$ cat src/rtl/instruction_fetch_unit.sv
// rtl/instruction_fetch_unit.sv - PC owner and instruction register for a 16-bit big-endian instruction memory
module instruction_fetch_unit #(
  parameter int                    ADDR_WIDTH = 16,
  parameter int                    MEM_BYTES  = 128,
  parameter logic [ADDR_WIDTH-1:0] RESET_PC   = '0
) (
  input  logic                  Clock,
  input  logic                  Reset,
  output logic [ADDR_WIDTH-1:0] PCAddress,
  input  logic [15:0]           Instruction,
  input  logic                  Stall,
  input  logic                  Redirect,
  input  logic [ADDR_WIDTH-1:0] RedirectTarget,
  output logic [15:0]           IR,
  output logic [ADDR_WIDTH-1:0] IRPC,
  output logic [ADDR_WIDTH-1:0] PCPlus2,
  output logic                  IRValid,
  output logic                  FetchFault
);

  localparam logic [ADDR_WIDTH-1:0] LAST_PC = ADDR_WIDTH'(MEM_BYTES - 2);
  localparam logic [ADDR_WIDTH-1:0] PC_STEP = ADDR_WIDTH'(2);

  typedef enum logic [1:0] {
    S_IDLE  = 2'd0,
    S_FETCH = 2'd1,
    S_FAULT = 2'd2
  } state_t;

  state_t                  state, state_next;
  logic [ADDR_WIDTH-1:0]   pc, pc_next;
  logic [15:0]             ir, ir_next;
  logic [ADDR_WIDTH-1:0]   irpc, irpc_next;
  logic                    irvalid, irvalid_next;
  logic                    bad_pc;

  // Fault is judged only when a capture would otherwise happen.
  assign bad_pc = pc[0] || (pc > LAST_PC);

  always_ff @(posedge Clock or negedge Reset) begin
    if (!Reset) begin
      state <= S_IDLE;
    end else begin
      state <= state_next;
    end
  end

  always_comb begin
    state_next = state;
    case (state)
      S_IDLE:  state_next = S_FETCH;
      S_FETCH: if (!Redirect && !Stall && bad_pc) state_next = S_FAULT;
      S_FAULT: state_next = S_FAULT;
      default: state_next = S_IDLE;
    endcase
  end

  always_comb begin
    pc_next      = pc;
    ir_next      = ir;
    irpc_next    = irpc;
    irvalid_next = irvalid;
    case (state)
      S_IDLE: begin
        if (Redirect) pc_next = RedirectTarget;
      end
      S_FETCH: begin
        // Redirect wins over Stall so a taken branch is never lost.
        if (Redirect) begin
          pc_next      = RedirectTarget;
          irvalid_next = 1'b0;
        end else if (!Stall) begin
          if (bad_pc) begin
            irvalid_next = 1'b0;
          end else begin
            ir_next      = Instruction;
            irpc_next    = pc;
            irvalid_next = 1'b1;
            pc_next      = pc + PC_STEP;
          end
        end
      end
      default: begin
        irvalid_next = 1'b0;
      end
    endcase
  end

  always_ff @(posedge Clock or negedge Reset) begin
    if (!Reset) begin
      pc      <= RESET_PC;
      ir      <= '0;
      irpc    <= '0;
      irvalid <= 1'b0;
    end else begin
      pc      <= pc_next;
      ir      <= ir_next;
      irpc    <= irpc_next;
      irvalid <= irvalid_next;
    end
  end

  assign PCAddress  = pc;
  assign IR         = ir;
  assign IRPC       = irpc;
  assign PCPlus2    = irpc + PC_STEP;
  assign IRValid    = irvalid;
  assign FetchFault = (state == S_FAULT);

endmodule

$ cat config.mk
export PLATFORM = ihp-sg13g2
export DESIGN_NAME = instruction_fetch_unit
export DESIGN_NICKNAME = d
export VERILOG_FILES = /design/src/rtl/instruction_fetch_unit.sv
export SDC_FILE = /design/constraint.sdc
export NUM_CORES = 1
export LEC_CHECK = 0
export BUFFER_PORTS_ARGS = -buffer_cell sg13g2_buf_2
export CORE_MARGIN = 24
export CORE_UTILIZATION = 35
export CTS_CLUSTER_SIZE = 4
export DETAILED_ROUTE_END_ITERATION = 6
export PLACE_DENSITY = 0.64
export SYNTH_ARGS = -nofsm -noshare
export SYNTH_HDL_FRONTEND = slang
export SYNTH_SLANG_ARGS = --single-unit
$ cat constraint.sdc
create_clock -name Clock -period 1.9 [get_ports Clock]
set_clock_uncertainty 0.2 [all_clocks]
set_input_delay 0.095 -clock Clock [delete_from_list [all_inputs] [get_ports Clock]]
set_output_delay 0.095 -clock Clock [all_outputs]
set_load 0.05 [all_outputs]
==> results.tsv, run 1 <==
metric	value	unit
crit path max fanout	7	
grt ovf	0	
Clk pwr share	15.0	%
DRT Metal2 WL	5880	µm
Max VDD drop	8990	µV
H-tree levels	3	
Logic pwr share	24.5	%
Final ANT Viol Nets	0	
Setup CP Type	input pin to flip-flop	
Worst EP arrival	1.74	ns
Total Wirelength	11300	µm
RD Place Congestion	0.553	
post-synth top area share	54.9	%
dpl hpwl	8870	µm
P_sw	0.752	mW
CTS Buf Count	9	
Post-Synthesis Cells	232	
Placed Area	5540	µm²
wire per inst	27.9	µm
CP required	1.82	ns
vias	2296	
syn_area_per_cell	19.6	µm²
vias in the first global route	2468	
switching part of the total power	26.8	%
grt peak-use layer	Metal2	
share of cells above drive strength 1	28.6	%
Metal4 WL	181	µm
Distinct cells, synth	31	
Flop pwr share	60.5	%
Metal2 global-route usage	14.1	%
total track usage	5.86	%
Max Cap Viol	0	
Design Power	2.80	mW
Fillers	710	
synthesized area	4550	µm²
Final setup violation count	0	
Max-slew headroom	85.0	%
max-fanout violation count	0	
top cell type by total area after synthesis	dfrbpq_1	
Metal3 global-route usage	9.82	%
Worst-Skew Late Latency	0.23	ns
internal power	2.05	mW
post-cts sizing count	0	
die extent in y	162	µm
register area share after synthesis	54.9	%
period utilization	95.7	%
synth warn	1	
# diodes	0	
Slew @ Worst Pin	0.377	ns
DR vias/cell	5.67	
syn nets	268	
# rows	29	
power density over the cells	440	nW/µm²
Yosys reg bits	51	
PortBufs	101	
status	finished clean	
Initial Util	36.5	%
area delta synth->final	40.0	%
largest net degree at the start of global routing	9	
non-filler instance count after layout	405	
clk sinks	51	
initial DRC count	161	
top cells by area, synth	dfrbpq_1 55%, mux2_1 10%, xnor2_1 3.5%, and2_1 2.6%, a221oi_1 2.2%	
fin. max-slew vios	0	
final hold violations	0	
Metal3 WL	5250	µm
Core Area	12500	µm²
I/O pin count	102	
Total Neg Setup Slack	0	ns
Critical Path Start Type	input pin	
hold crit path type	flip-flop to flip-flop	
Tap Cells	0	
RSZ-0062 raised after global routing	no	
Root Buffer	buf_4	
DIE AREA	26200	µm²
Max clock buf depth	2	
type of destination of the critical path	flip-flop	
initial antenna violation count	0	
global-route wire length before repair	17200	µm
drt pass-1 iters	4	
DRC	0	
Pleak	425	nW
chip width	162	µm
TritonCTS clock tree	built	
GR Layer Usage Metal4	0	%
Max Freq	0.550	GHz
minimum clock period	1.82	ns
Post-Place Cells	349	
final non-filler cell area	6370	µm²
fin nets	438	
CTS clk-pin slew, worst paths	0.05	ns
cell families after synthesis:
| family | share of synthesized area (%) |
|---|---|
| XOR/XNOR | 4.47 |
| flip-flops | 54.9 |
| multiplexers | 10.4 |
| buffers and inverters | 4.03 |
| AND/OR/NAND/NOR | 16.9 |
| AO/OA/AOI/OAI | 9.29 |
what timing repair did:
item                                    4_1_cts  5_1_grt
endpoints found under the setup margin        0        5
hold endpoints to repair                     36        0
hold buffers                                 38        0
setup buffers                                 0        4
cells in the mapped netlist:
cell / instances
nand3b_1: 2
a21o_1: 5
buf_2: 2
nand2b_1: 4
buf_4: 1
nor4_2: 2
nand3_1: 8
nor4_1: 3
a22oi_1: 7
or3_1: 1
buf_8: 2
nor2_1: 14
mux2_1: 26
nand2_1: 10
xnor2_1: 11
nor2b_1: 5
and3_1: 1
or4_1: 1
xor2_1: 3
inv_1: 11
nand4_1: 7
and4_1: 3
nor3_2: 1
or2_1: 1
a221oi_1: 7
and2_1: 13
o21ai_1: 10
dfrbpq_1: 51
a21oi_1: 10
nor3_1: 4
buf_1: 6
power groups by stage:
stage | logic (mW) | clock network (mW) | registers (mW)
after global placement | 0.607 | 0 | 1.71
after detailed placement | 0.609 | 0 | 1.72
after CTS | 0.689 | 0.432 | 1.70
final | 0.688 | 0.420 | 1.70
after floorplan | 0.220 | 0 | 1.88
after global routing | 0.743 | 0.471 | 1.71
layout by cell type (no fill, tap or decap), types with 2 or more instances in the layout:
cell type and count:
a21o_1 5, a21oi_1 10, a221oi_1 7, a22oi_1 7
and2_1 13, and4_1 3, buf_1 28, buf_2 102
buf_4 10, dfrbpq_1 51, dlygate4sd3_1 38, inv_1 16
mux2_1 26, nand2_1 10, nand2b_1 4, nand3_1 8
nand3b_1 2, nand4_1 7, nor2_1 14, nor2b_1 5
nor3_1 4, nor4_1 3, nor4_2 2, o21ai_1 10
xnor2_1 11, xor2_1 3
state kept, by name (all words and copies together), names as in the netlist:
signal / count
state: 2
PCAddress: 16
IR: 16
IRValid: 1
IRPC: 16
layout make-up:
class,count,area [µm²],share of cell area (%)
flip-flops and latches,51,2500,39.2
multi-input cells,159,1870,29.3
clock buffers,9,131,2.05
clock inverters,5,27.2,0.427
inverters,11,59.9,0.940
repair buffers,170,1790,28.1
worst paths after layout:
path / start / endpoint / slack [ns] / depth (start not counted)
min: IRPC[0]$_DFFE_PN0P_ / IRPC[0]$_DFFE_PN0P_ / 0.1 / 1
max in group asynchronous: Reset / PCAddress[11]$_DFFE_PN0P_ / 0.75 / 4
min reg2reg: IRPC[0]$_DFFE_PN0P_ / IRPC[0]$_DFFE_PN0P_ / 0.1 / 1
max: Redirect / PCAddress[1]$_DFFE_PN0P_ / 0.08 / 7
max reg2reg: PCAddress[7]$_DFFE_PN0P_ / PCAddress[1]$_DFFE_PN0P_ / 0.12 / 5
min in group asynchronous: Reset / PCAddress[15]$_DFFE_PN0P_ / 0.20 / 2
per-layer routing:
layer | vias up | share of wire (%)
Metal2 | 1046 | 52
Metal3 | 35 | 46
Metal1 | 1215 | -
Metal5 | - | 0
Metal4 | 0 | 1.6
worst max-delay path, stage by stage:
cell and delay, ns:
dlygate4sd3_1 0.34, buf_2 0.12, buf_1 0.16, nor2b_1 0.25, a21oi_1 0.23, o21ai_1 0.14
dlygate4sd3_1 0.39
per-stage QoR:
step                worst slack (ns)  hold WS, ns  utilization (%)
floorplan                      0.226     -0.00943                -
global placement               0.305       0.0601             44.4
detailed placement             0.271       0.0638             44.4
CTS                           0.0778        0.100             50.7
global route                 0.00165        0.123             51.1
finish                        0.0820       0.0974             51.1
Power figures use the tool's default switching activity.
==> run 2: changes to the inputs <==
--- a/config.mk
+++ b/config.mk
@@ -5,12 +5,12 @@
 export SDC_FILE = /design/constraint.sdc
 export NUM_CORES = 1
 export LEC_CHECK = 0
-export BUFFER_PORTS_ARGS = -buffer_cell sg13g2_buf_2
+export BUFFER_PORTS_ARGS = -buffer_cell sg13g2_buf_4
 export CORE_MARGIN = 24
 export CORE_UTILIZATION = 35
 export CTS_CLUSTER_SIZE = 4
 export DETAILED_ROUTE_END_ITERATION = 6
-export PLACE_DENSITY = 0.64
+export MAX_ROUTING_LAYER = Metal4
 export SYNTH_ARGS = -nofsm -noshare
 export SYNTH_HDL_FRONTEND = slang
 export SYNTH_SLANG_ARGS = --single-unit
==> run 2 against run 1 <==
  * Sequential power hardly changed
  * Global-route usage is 2.3 points higher
  * Clock-buffer cell count stayed put
  * Via count is 3.7% lower
  * Register-to-register slack hardly changed
  * Core utilization is 3.9 points higher
  * First-iteration DRC count is 5.0% higher
  * Cell count is 1.2% lower
  * Combinational power is 5.5% higher
  * Design area is 7.6% higher
  * Critical endpoint is now PCAddress[3]$_DFFE_PN0P_
  * Largest cell class unchanged
  * Largest power group unchanged
  * Highest routed layer unchanged
==> results.tsv, run 2 (same netlist as run 1, synthesis figures left out) <==
metric	value	unit	change
vias	2212		-3.7%
wire per inst	28.0	µm	+0.30%
Placed Area	6070	µm²	+9.5%
Worst EP arrival	1.71	ns	-0.03 ns
Total Neg Setup Slack	0	ns	unchanged
RD Place Congestion	0.686		+24%
Total Wirelength	11200	µm	-0.94%
Core Area	12500	µm²	unchanged
# rows	29		unchanged
Final ANT Viol Nets	0		unchanged
Worst-Skew Late Latency	0.24	ns	about the same
status	finished clean		
share of cells above drive strength 1	29.0	%	+0.36 points
final non-filler cell area	6860	µm²	+7.6%
grt ovf	0		unchanged
Initial Util	36.5	%	unchanged
CTS Buf Count	9		unchanged
type of destination of the critical path	flip-flop		
fin nets	433		-1.1%
Pleak	412	nW	-3.1%
largest net degree at the start of global routing	9		unchanged
Slew @ Worst Pin	0.364	ns	-0.0130 ns
DIE AREA	26200	µm²	unchanged
Root Buffer	buf_4		
drt pass-1 iters	4		unchanged
vias in the first global route	2375		-3.8%
PortBufs	101		unchanged
I/O pin count	102		unchanged
commonest non-fill, non-tap cells in the layout	110 x buf_4, 51 x dfrbpq_1, 37 x dlygate4sd3_1, 26 x mux2_1, 25 x buf_1		
minimum clock period	1.78	ns	-0.0363 ns
commonest non-fill, non-tap cell in the layout	buf_4		
Max VDD drop	6840	µV	-24%
CP required	1.83	ns	about the same
Max Cap Viol	0		unchanged
hold crit path type	flip-flop to flip-flop		
chip width	162	µm	unchanged
Max clock buf depth	2		unchanged
DRC	0		unchanged
global-route wire length before repair	17000	µm	-1.1%
crit path max fanout	6		-1
power density over the cells	415	nW/µm²	-5.7%
Max-slew headroom	85.5	%	+0.52 points
RSZ-0062 raised after global routing	no		
initial DRC count	169		+5.0%
period utilization	93.8	%	-1.9 points
Max Freq	0.561	GHz	+2.0%
CTS clk-pin slew, worst paths	0.06	ns	about the same
dpl hpwl	8740	µm	-1.4%
fin. max-slew vios	0		unchanged
total track usage	8.16	%	+2.3 points
initial antenna violation count	0		unchanged
Setup CP Type	flip-flop to flip-flop		
TritonCTS clock tree	built		
max-fanout violation count	0		unchanged
clk sinks	51		unchanged
Min Hold Slack	0.0771	ns	-0.0203 ns
DR vias/cell	5.53		-2.5%
final hold violations	0		unchanged
# diodes	0		unchanged
area delta synth->final	50.7	%	
Tap Cells	0		unchanged
Final setup violation count	0		unchanged
H-tree levels	3		unchanged
Critical Path Start Type	flip-flop		
die extent in y	162	µm	unchanged
-- run 2: cell types whose count changed in the layout (fill, tap and decap cells not counted) --
cell           delta
dlygate4sd3_1     -1
buf_4           +100
buf_1             -3
nand2_1           -1
buf_2           -100
nand2_2           +1
buf_8             -1
-- run 2: where the power goes --
part | switching, mW | internal (mW)
clock network | 0.239 | 0.183
registers | 0.0980 | 1.60
logic | 0.416 | 0.310
-- run 2: what timing repair did --
item | CTS | global route
gates resized for setup | 0 | 1
setup buffers | 0 | 3
endpoints found under the setup margin | 0 | 3
endpoints found under the hold margin | 37 | 0
hold buffers | 37 | 0
-- run 2: final timing paths --
path,start,to,slack [ns],cells past startpoint
hold / removal,IRPC[9]$_DFFE_PN0P_,IRPC[9]$_DFFE_PN0P_,0.08,1
min in group asynchronous,Reset,PCAddress[4]$_DFFE_PN0P_,0.24,2
setup / recovery,PCAddress[7]$_DFFE_PN0P_,PCAddress[3]$_DFFE_PN0P_,0.12,5
hold reg to reg,IRPC[9]$_DFFE_PN0P_,IRPC[9]$_DFFE_PN0P_,0.08,1
setup reg to reg,PCAddress[7]$_DFFE_PN0P_,PCAddress[3]$_DFFE_PN0P_,0.12,5
max in group asynchronous,Reset,IR[0]$_DFFE_PN0P_,0.75,4
-- run 2: through the flow --
stage	util [%]	setup slack (ns)	total power, mW	instances
after floorplan	-	0.226	2.10	232
after global placement	48.7	0.355	2.39	346
after detailed placement	48.7	0.283	2.39	346
after CTS	54.8	0.0746	2.87	397
after global routing	55.0	0.0437	2.97	400
final	55.0	0.118	2.85	400
-- run 2: layout make-up --
cell class / instances / area [µm²]
inverters: 11 / 59.9
flip-flops and latches: 51 / 2500
clock buffers: 9 / 131
fillers: 661 / 5610
multi-input cells: 159 / 1870
clock inverters: 5 / 27.2
repair buffers: 165 / 2270
-- run 2: metal layers --
metal,global-route usage [%],routed length (µm)
Metal3,9.76,5290
Metal4,0,112
Metal5,-,0
Metal2,14.3,5810
-- run 2: critical path, cell delays in order, from the launching register on --
cell           delay, ns
dfrbpq_1            0.23
nor4_2              0.20
nand4_1             0.37
or4_1               0.25
nand3b_1            0.04
dlygate4sd3_1       0.36
==> run 3: changes to the inputs <==
--- a/config.mk
+++ b/config.mk
@@ -10,7 +10,6 @@
 export CORE_UTILIZATION = 35
 export CTS_CLUSTER_SIZE = 4
 export DETAILED_ROUTE_END_ITERATION = 6
-export MAX_ROUTING_LAYER = Metal4
 export SYNTH_ARGS = -nofsm -noshare
 export SYNTH_HDL_FRONTEND = slang
 export SYNTH_SLANG_ARGS = --single-unit
==> run 3 against run 2 <==
  * Routed wire length about the same
  * First-iteration DRC count decreased by 25%
  * Combinational power about the same
  * Non-clock buffer count unchanged
  * Power increased by 0.10%
  * Hold slack about the same
  * Cell count unchanged
  * Sequential power about the same
  * Critical endpoint unchanged
==> results.tsv, run 3 (same netlist as run 1, synthesis figures left out) <==
metric	value	unit	change
P_sw	0.756	mW	+0.40%
Pleak	412	nW	unchanged
PortBufs	101		unchanged
wire per inst	28.0	µm	about the same
largest net degree at the start of global routing	9		unchanged
die extent in y	162	µm	unchanged
Max-slew headroom	85.7	%	+0.20 points
RD Place Congestion	0.550		-20%
drt pass-1 iters	4		unchanged
Tap Cells	0		unchanged
area delta synth->final	50.7	%	unchanged
# rows	29		unchanged
Metal2 global-route usage	14.2	%	-0.086 points
reg2reg start	PCAddress[7]$_DFFE_PN0P_		
Max clock buf depth	2		unchanged
Max Freq	0.562	GHz	+0.11%
Final ANT Viol Nets	0		unchanged
Root Buffer	buf_4		
status	finished clean		
Initial Util	36.5	%	unchanged
Metal3 global-route usage	9.82	%	+0.053 points
cells on worst reg2reg path	5		unchanged
Critical Path Start Type	flip-flop		
hold crit path type	flip-flop to flip-flop		
Metal3 WL	5300	µm	+0.15%
Total Wirelength	11200	µm	about the same
final hold violations	0		unchanged
DR vias/cell	5.56		+0.45%
chip width	162	µm	unchanged
H-tree levels	3		unchanged
Hold EP	IRPC[9]$_DFFE_PN0P_		
Finished Core Util	55.0	%	unchanged
max-fanout violation count	0		unchanged
global-route wire length before repair	16900	µm	-0.34%
switching part of the total power	26.5	%	+0.079 points
fin nets	433		unchanged
Total Neg Setup Slack	0	ns	unchanged
Final setup violation count	0		unchanged
share of cells above drive strength 1	29.0	%	unchanged
CTS clk-pin slew, worst paths	0.06	ns	about the same
Flop pwr share	59.6	%	about the same
DIE AREA	26200	µm²	unchanged
Max Cap Viol	0		unchanged
grt ovf	0		unchanged
total track usage	5.88	%	-2.3 points
TritonCTS clock tree	built		
fin worst setup slack	0.120	ns	+0.00202 ns
Setup CP Type	flip-flop to flip-flop		
DRT Metal2 WL	5770	µm	-0.65%
hold wc startpoint	IRPC[9]$_DFFE_PN0P_		
Metal4 WL	145	µm	+29%
power density over the cells	415	nW/µm²	+0.10%
GR Layer Usage Metal4	0	%	unchanged
Min Hold Slack	0.0776	ns	+0.000462 ns
clk sinks	51		unchanged
Core Area	12500	µm²	unchanged
RSZ-0062 raised after global routing	no		
Slew @ Worst Pin	0.359	ns	-0.00511 ns
dpl hpwl	8740	µm	unchanged
Max VDD drop	6870	µV	+0.47%
commonest non-fill, non-tap cell in the layout	buf_4		
crit path max fanout	6		unchanged
hold path depth	1		unchanged
vias in the first global route	2364		-0.46%
Worst-Skew Late Latency	0.24	ns	about the same
# diodes	0		unchanged
Setup WS pre-CTS	0.283	ns	unchanged
fin. max-slew vios	0		unchanged
CP required	1.83	ns	about the same
R2R Setup Slk	0.12	ns	about the same
Logic pwr share	25.5	%	about the same
RR Endpoint	PCAddress[3]$_DFFE_PN0P_		
I/O pin count	102		unchanged
commonest non-fill, non-tap cells in the layout	110 x buf_4, 51 x dfrbpq_1, 37 x dlygate4sd3_1, 26 x mux2_1, 25 x buf_1		
initial DRC count	127		-25%
DRC	0		unchanged
initial antenna violation count	0		unchanged
vias	2222		+0.45%
type of destination of the critical path	flip-flop		
CTS Buf Count	9		unchanged
internal power	2.09	mW	about the same
grt peak-use layer	Metal2		
Clk pwr share	14.9	%	about the same
minimum clock period	1.78	ns	-0.00202 ns
Worst EP arrival	1.71	ns	about the same
period utilization	93.7	%	-0.11 points
[run 3: cell counts in the layout (fill, tap and decap cells not counted)]
No cell type changed its count.
[run 3: final cells by class]
class / count / area (µm²)
Multi-Input combinational cell: 159 / 1870
Clock buffer: 9 / 131
Timing Repair Buffer: 165 / 2270
Sequential cell: 51 / 2500
Inverter: 11 / 59.9
Clock inverter: 5 / 27.2
Fill cell: 661 / 5610
[run 3: worst max path at each step]
stage                                   from  depth (start not counted)                  endpoint  slack [ns]
finish              PCAddress[7]$_DFFE_PN0P_                          5  PCAddress[3]$_DFFE_PN0P_        0.12
global route             IRPC[1]$_DFFE_PN0P_                          6               PCPlus2[13]        0.05
CTS                     state[1]$_DFFE_PN0P_                          7  PCAddress[3]$_DFFE_PN0P_        0.07
detailed placement  PCAddress[7]$_DFFE_PN0P_                          6        IR[12]$_DFFE_PN0P_        0.28
global placement    PCAddress[7]$_DFFE_PN0P_                          6       IRPC[1]$_DFFE_PN0P_        0.36
floorplan                IRPC[1]$_DFFE_PN0P_                          4               PCPlus2[13]        0.23
[run 3: critical path: stages (launching register included)]
cell,delay (ns)
dfrbpq_1,0.24
nor4_2,0.21
nand4_1,0.37
or4_1,0.25
nand3b_1,0.04
dlygate4sd3_1,0.36
[run 3: per-layer routing]
layer   share of wire (%)  vias up
Metal1                  -     1198
Metal2                 51      986
Metal3                 47       38
Metal4                1.3        0
Metal5                  0        -
[run 3: through the flow]
stage	power [mW]	std cells	area [µm²]
6_report	2.85	400	6860
5_1_grt	2.97	400	6860
4_1_cts	2.87	397	6830
3_5_place_dp	2.39	346	6070
3_3_place_gp	2.39	346	6070
2_1_floorplan	2.10	232	4550
[run 3: timing repair]
action	4_1_cts	5_1_grt
endpoints found under the setup margin	0	3
setup buffers	0	3
endpoints found under the hold margin	37	0
gates resized for setup	0	1
hold buffers	37	0
[run 3: power groups by stage]
stage | Sequential, mW | Clock (mW) | Combinational (mW)
2_1_floorplan | 1.88 | 0 | 0.220
3_3_place_gp | 1.71 | 0 | 0.673
3_5_place_dp | 1.72 | 0 | 0.671
4_1_cts | 1.70 | 0.436 | 0.732
5_1_grt | 1.72 | 0.472 | 0.782
6_report | 1.70 | 0.425 | 0.727
